## src/rtl/ring_host_injector.sv

```systemverilog
// Ring station in front of a gpc_4t_tile ring input: re-registers ring traffic,
// injects queued host RD/WR requests into empty slots and strips local responses.
module ring_host_injector #(
  parameter int FIFO_DEPTH      = 4,
  parameter int MAX_OUTSTANDING = 4
) (
  input  logic        QClk,
  input  logic        RstQnnnL,
  input  logic [7:0]  StationId,

  input  logic        RingInputValidQ500H,
  input  logic [1:0]  RingInputOpcodeQ500H,
  input  logic [31:0] RingInputAddressQ500H,
  input  logic [31:0] RingInputDataQ500H,

  output logic        RingOutputValidQ501H,
  output logic [1:0]  RingOutputOpcodeQ501H,
  output logic [31:0] RingOutputAddressQ501H,
  output logic [31:0] RingOutputDataQ501H,

  input  logic        HostReqValid,
  output logic        HostReqReady,
  input  logic [1:0]  HostReqOpcode,
  input  logic [31:0] HostReqAddress,
  input  logic [31:0] HostReqData,

  output logic        HostRspValid,
  output logic [1:0]  HostRspOpcode,
  output logic [31:0] HostRspData,

  output logic [2:0]  OutstandingCnt,
  output logic        OrphanRspErr
);

  localparam int PW = (FIFO_DEPTH > 1) ? $clog2(FIFO_DEPTH) : 1;

  localparam logic [1:0] OP_RD     = 2'b00;
  localparam logic [1:0] OP_WR     = 2'b01;
  localparam logic [1:0] OP_RD_RSP = 2'b10;
  localparam logic [1:0] OP_WR_RSP = 2'b11;

  typedef struct packed {
    logic [1:0]  opcode;
    logic [31:0] address;
    logic [31:0] data;
  } t_req;

  t_req            r_mem [FIFO_DEPTH];
  logic [PW-1:0]   r_wr_ptr;
  logic [PW-1:0]   r_rd_ptr;
  logic [PW:0]     r_count;
  logic [2:0]      r_outstanding;
  logic            r_orphan;

  logic            w_full;
  logic            w_push;
  logic            w_consume;
  logic            w_slot_empty;
  logic            w_can_issue;
  logic            w_inject;
  t_req            w_head;

  // Ready depends only on registered occupancy, never on HostReqValid.
  assign w_full       = (r_count == (PW+1)'(FIFO_DEPTH));
  assign HostReqReady = !w_full;

  // Illegal opcodes complete the handshake but are silently discarded.
  assign w_push = HostReqValid && HostReqReady &&
                  ((HostReqOpcode == OP_RD) || (HostReqOpcode == OP_WR));

  assign w_consume = RingInputValidQ500H &&
                     ((RingInputOpcodeQ500H == OP_RD_RSP) ||
                      (RingInputOpcodeQ500H == OP_WR_RSP)) &&
                     (RingInputAddressQ500H[31:24] == StationId);

  assign w_slot_empty = !RingInputValidQ500H || w_consume;
  assign w_can_issue  = (r_outstanding < 3'(MAX_OUTSTANDING));
  assign w_inject     = w_slot_empty && (r_count != '0) && w_can_issue;
  assign w_head       = r_mem[r_rd_ptr];

  // NOTE: the storage array carries no reset; pointers and count define which entries are live.
  always_ff @(posedge QClk) begin
    if (w_push) begin
      r_mem[r_wr_ptr] <= '{opcode: HostReqOpcode, address: HostReqAddress, data: HostReqData};
    end
  end

  always_ff @(posedge QClk or negedge RstQnnnL) begin
    if (!RstQnnnL) begin
      r_wr_ptr <= '0;
      r_rd_ptr <= '0;
      r_count  <= '0;
    end else begin
      if (w_push)   r_wr_ptr <= r_wr_ptr + 1'b1;
      if (w_inject) r_rd_ptr <= r_rd_ptr + 1'b1;
      case ({w_push, w_inject})
        2'b10:   r_count <= r_count + 1'b1;
        2'b01:   r_count <= r_count - 1'b1;
        default: r_count <= r_count;
      endcase
    end
  end

  // Pass-through has priority; an empty slot carries the FIFO head or an idle RD/0/0.
  always_ff @(posedge QClk or negedge RstQnnnL) begin
    if (!RstQnnnL) begin
      RingOutputValidQ501H   <= 1'b0;
      RingOutputOpcodeQ501H  <= OP_RD;
      RingOutputAddressQ501H <= '0;
      RingOutputDataQ501H    <= '0;
    end else if (RingInputValidQ500H && !w_consume) begin
      RingOutputValidQ501H   <= 1'b1;
      RingOutputOpcodeQ501H  <= RingInputOpcodeQ500H;
      RingOutputAddressQ501H <= RingInputAddressQ500H;
      RingOutputDataQ501H    <= RingInputDataQ500H;
    end else if (w_inject) begin
      RingOutputValidQ501H   <= 1'b1;
      RingOutputOpcodeQ501H  <= w_head.opcode;
      RingOutputAddressQ501H <= w_head.address;
      RingOutputDataQ501H    <= w_head.data;
    end else begin
      RingOutputValidQ501H   <= 1'b0;
      RingOutputOpcodeQ501H  <= OP_RD;
      RingOutputAddressQ501H <= '0;
      RingOutputDataQ501H    <= '0;
    end
  end

  always_ff @(posedge QClk or negedge RstQnnnL) begin
    if (!RstQnnnL) begin
      HostRspValid  <= 1'b0;
      HostRspOpcode <= OP_RD;
      HostRspData   <= '0;
    end else begin
      HostRspValid <= w_consume;
      if (w_consume) begin
        HostRspOpcode <= RingInputOpcodeQ500H;
        HostRspData   <= RingInputDataQ500H;
      end
    end
  end

  // A response arriving with nothing outstanding is flagged and does not underflow.
  always_ff @(posedge QClk or negedge RstQnnnL) begin
    if (!RstQnnnL) begin
      r_outstanding <= '0;
      r_orphan      <= 1'b0;
    end else begin
      case ({w_inject, w_consume})
        2'b10: r_outstanding <= r_outstanding + 1'b1;
        2'b01: begin
          if (r_outstanding == '0) r_orphan <= 1'b1;
          else                     r_outstanding <= r_outstanding - 1'b1;
        end
        default: r_outstanding <= r_outstanding;
      endcase
    end
  end

  assign OutstandingCnt = r_outstanding;
  assign OrphanRspErr   = r_orphan;

endmodule

```

## config.mk

```make
export PLATFORM = asap7
export DESIGN_NAME = ring_host_injector
export DESIGN_NICKNAME = d
export VERILOG_FILES = /design/src/rtl/ring_host_injector.sv
export SDC_FILE = /design/constraint.sdc
export NUM_CORES = 1
export LEC_CHECK = 0
export BUFFER_PORTS_ARGS = -buffer_cell BUFx2_ASAP7_75t_R
export CELL_PAD_IN_SITES_DETAIL_PLACEMENT = 0
export CELL_PAD_IN_SITES_GLOBAL_PLACEMENT = 1
export CORE_UTILIZATION = 40
export CORNER = BC
export CTS_CLUSTER_SIZE = 30
export DETAILED_ROUTE_END_ITERATION = 10
export GPL_TIMING_DRIVEN = 0
export HOLD_SLACK_MARGIN = 3.0
export MAX_ROUTING_LAYER = M5
export PLACE_DENSITY_LB_ADDON = 0.15
export SYNTH_ARGS = -nofsm -noshare
export SYNTH_HDL_FRONTEND = slang
export SYNTH_SLANG_ARGS = --single-unit
```

## constraint.sdc

```tcl
# times in ps, capacitances in fF
create_clock -name QClk -period 260 [get_ports QClk]
set_clock_uncertainty 15 [all_clocks]
set_input_delay 0 -clock QClk [delete_from_list [all_inputs] [get_ports QClk]]
set_output_delay 0 -clock QClk [all_outputs]
set_load 0.5 [all_outputs]
```

==> Word level (Yosys, flattened, before mapping) <==
Memories as Yosys holds them, arrays and structs flattened.
Cells that the tools add are included.
{ "word_totals": {"regBits": 113, "mem_bits_rw": 264, "in_bits": 144, "wordCells": 63, "n_memories": 1} }
{ "classes": {"addsub": 6, "n_lt_le_gt_ge": 1, "eq_ne": 10, "muxes": 13, "n_reduce_logical": 20} }
{ "mem_list": {"columns": ["name", "words", "width", "read_ports", "rd_clocked_by_memory_dff", "wr", "line", "source"], "rows": [
  ["r_mem", 4, 66, 1, 0, 1, "48", "t_req r_mem [FIFO_DEPTH];"]
]} }
{ "ops": {"columns": ["op", "count"], "rows": [
  ["32-bit two-way mux", 4],
  ["3-bit one-hot mux with 2 select lines", 2],
  ["2-bit equality test (second input constant)", 4],
  ["8-bit equality test", 1],
  ["1-bit logical AND", 7],
  ["3-bit by 1-bit adder with 3-bit output (second input constant)", 2],
  ["2-bit by 1-bit equality test with 1-bit output (second input constant)", 3],
  ["3-bit by 1-bit subtractor with 3-bit output (second input constant)", 2],
  ["2-bit by 1-bit adder with 2-bit output (second input constant)", 2],
  ["1-bit two-way mux", 4],
  ["2-bit two-way mux", 2],
  ["2-bit AND reduction", 2],
  ["2-bit nonzero test", 2],
  ["3-bit equality test (second input constant)", 1],
  ["1-bit zero test", 3],
  ["3-bit zero test", 1],
  ["1-bit logical OR", 3],
  ["3-bit < comparator (second input constant)", 1],
  ["3-bit two-way mux", 1],
  ["3-bit nonzero test", 1],
  ["2-bit zero test", 1],
  ["2-bit inequality test (second input constant)", 1]
]} }

==> Longest topological paths before layout <==
{ "logic_depth": {"depth_word": 10, "depth_mapped": 9, "ltp_nobuf": 5} }

==> Worst setup path after synthesis <==
No wires, ideal clock.
{ "synth_timing": {"path_kind": "reg-to-reg", "from": "reg r_count[0]", "to": "mem r_mem[2][56] in the netlist's numbering", "setup_ps": 15.2, "t_arrival_ps": 194.2, "required_time_ps": 229.8, "path_slack_ps": 35.7, "stages_incl_launch_ff": 9, "n_path_buf": 4, "period_less_slack_ps": 224.3, "path_cell_list": "DFFASRHQNx1 > NAND2x2 > OA211x2 > BUFx6f > AND3x1 > BUFx3 > BUFx12f > BUFx3 > AO21x1"} }
{ "synth_between": {"elab_chain_len": 6} }
{ "synth_lines": {"columns": ["element", "line", "source"], "rows": [
  ["from (decl)", "51", "logic [PW:0] r_count;"],
  ["from (signal assigned)", "97", "2'b10: r_count <= r_count + 1'b1;"],
  ["from (signal assigned)", "98", "2'b01: r_count <= r_count - 1'b1;"],
  ["from (signal assigned)", "99", "default: r_count <= r_count;"],
  ["3-bit equality test", "64", "assign w_full = (r_count == (PW+1)'(FIFO_DEPTH));"],
  ["1-bit zero test", "65", "assign HostReqReady = !w_full;"],
  ["1-bit logical AND (2 in series)", "68", "assign w_push = HostReqValid && HostReqReady &&"],
  ["1-bit two-way mux", "83", "if (w_push) begin"],
  ["1-bit two-way mux (implied by the code)", "84", "r_mem[r_wr_ptr] <= '{opcode: HostReqOpcode, address: HostReqAddress, data: HostReqData};"],
  ["to (decl)", "48", null]
]} }
No other way between the ends.

==> Worst setup path in the final report <==
{ "layout_timing": {"from": "reg r_count[0]", "to": "mem r_mem[1][64] in the netlist's numbering"} }
Same word-level chain as after synthesis.

==> results.md <==
* Power Dens Cells at roughly 26,000 nW/um2
* Syn_area_per_cell at 0.1337 um2
* R2r worst-path depth at 9
* Hold path depth at 8
* Mapped Area at between 200 and 250 um2
* Bufs and invs on worst path at 5
* Yosys synthesis warning count at 1
* Port bufs at approximately 250
* Largest net degree at the start of global routing at 50
* Fin. Hold Viols at 0
* DP Wirelength at 4787 um
* Die area at about 700 um2
* Vias in the first global route at about 19,000
* Iteration-0 DRC Markers at 492
* Count leader, synth: AO21x1
* Slowest CP cell: DFFASRHQNx1
* H-Tree Level Count at 1
* ANT cells at 0
* M2 WL at around 2900 um
* Die Wd at between 20 and 30 um
* Slew headroom at 0.4653
* Final Critical Period at about 250 ps
* Synth Instances at 1,846
* Total GRT Usage at 0.1474
* Tightest Hold Check Type: in2reg
* RSZ-0062 raised after global routing: no
* Worst path cell trace: NAND2x2 -> OA211x2 -> BUFx6f -> AND3x1 -> BUFx3 -> BUFx12f -> BUFx3 -> AO21x1 -> BUFx2
* Synth-to-layout area growth at 45.20%
* CP Max Fanout at 10
* Post-cts sizing count at 0
* Share of layout cells above drive strength 1 at 0.4882
* WP depth at 9
* Outcome: complete, no violations
* Hold Worst Slack at roughly 1.5 ps
* Clock tree buffer depth at 3
* Crit-path max cell delay at between 50 and 60 ps
* First-pass GRT wire length at 10,490 um
* Synth cell count leaders: AO21x1, DFFHQNx1, INVx1
* DR WL M3 at between 4000 and 5000 um
* Critical path class: reg2reg
* Tcrit/Tclk final at 0.9627
* Std cell rows at 91
* Setup crit end kind: flip-flop
* LEAKAGE at a little over 200 nW
* Initial core utilization at 0.4053
* Total CTS buffers at 21
* # clock sinks at 377
* Routability cong. at slightly above 0.6
* Drt drc at 0
* Uppermost layer routed: M5
* Total congestion overflow at 0
* Antenna viol nets, final at 0
* I/O pins at about 250
* Synth async-reset ratio at 0.2997
* Vias per inst at roughly 6.7
* Setup crit start kind: flip-flop
* Worst path top cell family by delay: buffers and inverters
* Max Cap Viol at 0
* Ranking of synthesized cells by area: DFFHQNx1, DFFASRHQNx1, AO21x1, NOR2x1, AND4x1
* Register bit total from synthesis at approximately 380
* First-pass DRT Iterations at 4
* Top_reg_cell synth: DFFHQNx1
* Fmax at 3995 MHz
* CTS tree: built
* Slew Limit Fails at 0
* Die Y at 26.84 um
* WP data required at between 300 and 400 ps
* CTS clock-pin slew for the worst setup and hold paths at 20 ps
* CP Data Arrival Time at a little under 300 ps
* Clock latency at the later pin of the worst-skew pair at 72 ps
* CP most frequent cell: BUFx3
* Leading area contributor after synthesis: DFFHQNx1
* Post-synth top area share at 0.3119
* Core area at 609.0 um2
* Tightest Pin Transition at roughly 170 ps
* Nets at between 3,000 and 4,000
* Setup violations, final at 0
* Root Buffer: BUFx8
* Final WL at 7761 um
* Final core area utilization at 0.5885
* Yosys cell types at 38
* Detail Route M4 WL at about 580 um
* Avg WL per Cell at 2.253 um
* Sequential share of the synthesized area at 0.4855
* Peak supply drop at just over 8000 uV
* Via count at between 20,000 and 25,000
* TNS Setup at 0 ps
[routing by layer]
| layer | global-route usage | vias up |
|---|---|---|
| M7 | - | - |
| M6 | - | 0 |
| M5 | 0.02498 | 0 |
| M4 | 0.01726 | 247 |
| M3 | 0.2416 | 1382 |
| M2 | 0.2647 | 12680 |
| M1 | - | 8913 |
[tightest hold or removal path, stage by stage]
cell    delay, ps
BUFx2          10
BUFx2          12
BUFx2          12
BUFx2          12
BUFx2          12
BUFx2          12
BUFx2          15
AO21x1         15
[kinds of logic (layout without fill, tap and decap cells)]
group / Yosys count / in the layout / share of synthesized area
AOI/OAI and AO/OA: 580 / 580 / 0.2249
and+or+nand+nor: 458 / 458 / 0.1729
buffers and inverters: 407 / 1712 / 0.1015
DFF: 377 / 377 / 0.4855
xor gates and xnor gates: 23 / 23 / 0.01506
other: 1 / 113 / 0.0001772
[through the flow]
step / setup WS (ps) / instances / power [mW] / area [um2]
finish: 9.687 / 3445 / 9.239 / 358.4
global route: 2.948 / 3445 / 9.492 / 358.4
CTS: 3.505 / 2920 / 8.975 / 320.1
detailed placement: 9.592 / 2391 / 7.127 / 275.8
global placement: 11.68 / 2389 / 7.101 / 275.2
floorplan: 35.65 / 1958 / 6.633 / 251.7
[where the power goes]
group / internal, mW / switching (mW) / leakage, nW
Sequential: 3.56 / 0.496 / 54.3
Clock: 0.862 / 0.793 / 8.10
Combinational: 1.90 / 1.62 / 146
Total: 6.33 / 2.91 / 208
[cells in the final DEF, fill, tap and decap left out, types with 2 or more instances in the layout]
master       Yosys  layout
AND2x2           6       6
AND3x1           5       5
AND4x1         131     131
AND5x2           2       2
AO21x1         432     432
AO32x1          48      48
AO32x2          18      18
AOI22x1          2       2
BUFx12           0       3
BUFx12f         11      11
BUFx16f          0      20
BUFx2          122    1387
BUFx3           27      30
BUFx4f           0       2
BUFx8            0       6
DFFASRHQNx1    113     113
DFFHQNx1       264     264
INVx1          246     247
INVx3            0       3
NAND2x1         70      70
NOR2x1         229     229
OA211x2         68      68
OA21x2           6       6
OR3x1            7       7
OR5x1            2       2
TIEHIx1          1     113
XNOR2x2         11      11
XOR2x2          10      10
[layout make-up]
cell class | count | area [um2]
fillers | 3108 | 250.6
flip-flops and latches | 377 | 119.8
multi-input cells | 1061 | 101.9
repair buffers | 1267 | 92.90
plain buffers | 161 | 14.29
inverters | 246 | 10.76
clock buffers | 32 | 7.975
well taps | 182 | 5.307
tie cells | 113 | 4.943
clock inverters | 6 | 0.4666
[path summary, 6_finish.rpt]
path	from	endpoint	slack [ps]
setup / recovery	r_count[0]	r_mem[1][64]	10
hold / removal	HostReqData[9]	r_mem[2][9]	1
setup reg to reg	r_count[0]	r_mem[1][64]	10
hold reg to reg	r_mem[2][65]	r_mem[2][65]	23
max in group asynchronous	RstQnnnL	RingOutputDataQ501H[6]	154
min in group asynchronous	RstQnnnL	RingOutputAddressQ501H[1]	11
[what timing repair did]
| item | CTS | global route |
|---|---|---|
| setup buffers | 0 | 2 |
| setup endpoints to repair | 0 | 11 |
| hold buffers | 491 | 523 |
| endpoints found under the hold margin | 484 | 264 |
[sequential cells by signal, indices dropped and copies added (netlist names)]
signal	count
RingOutputAddressQ501H	32
RingOutputOpcodeQ501H	2
RingOutputValidQ501H	1
r_count	3
HostRspData	32
r_mem	264
r_rd_ptr	2
OrphanRspErr	1
HostRspOpcode	2
RingOutputDataQ501H	32
r_wr_ptr	2
HostRspValid	1
OutstandingCnt	3
Power figures use the tool's default switching activity.
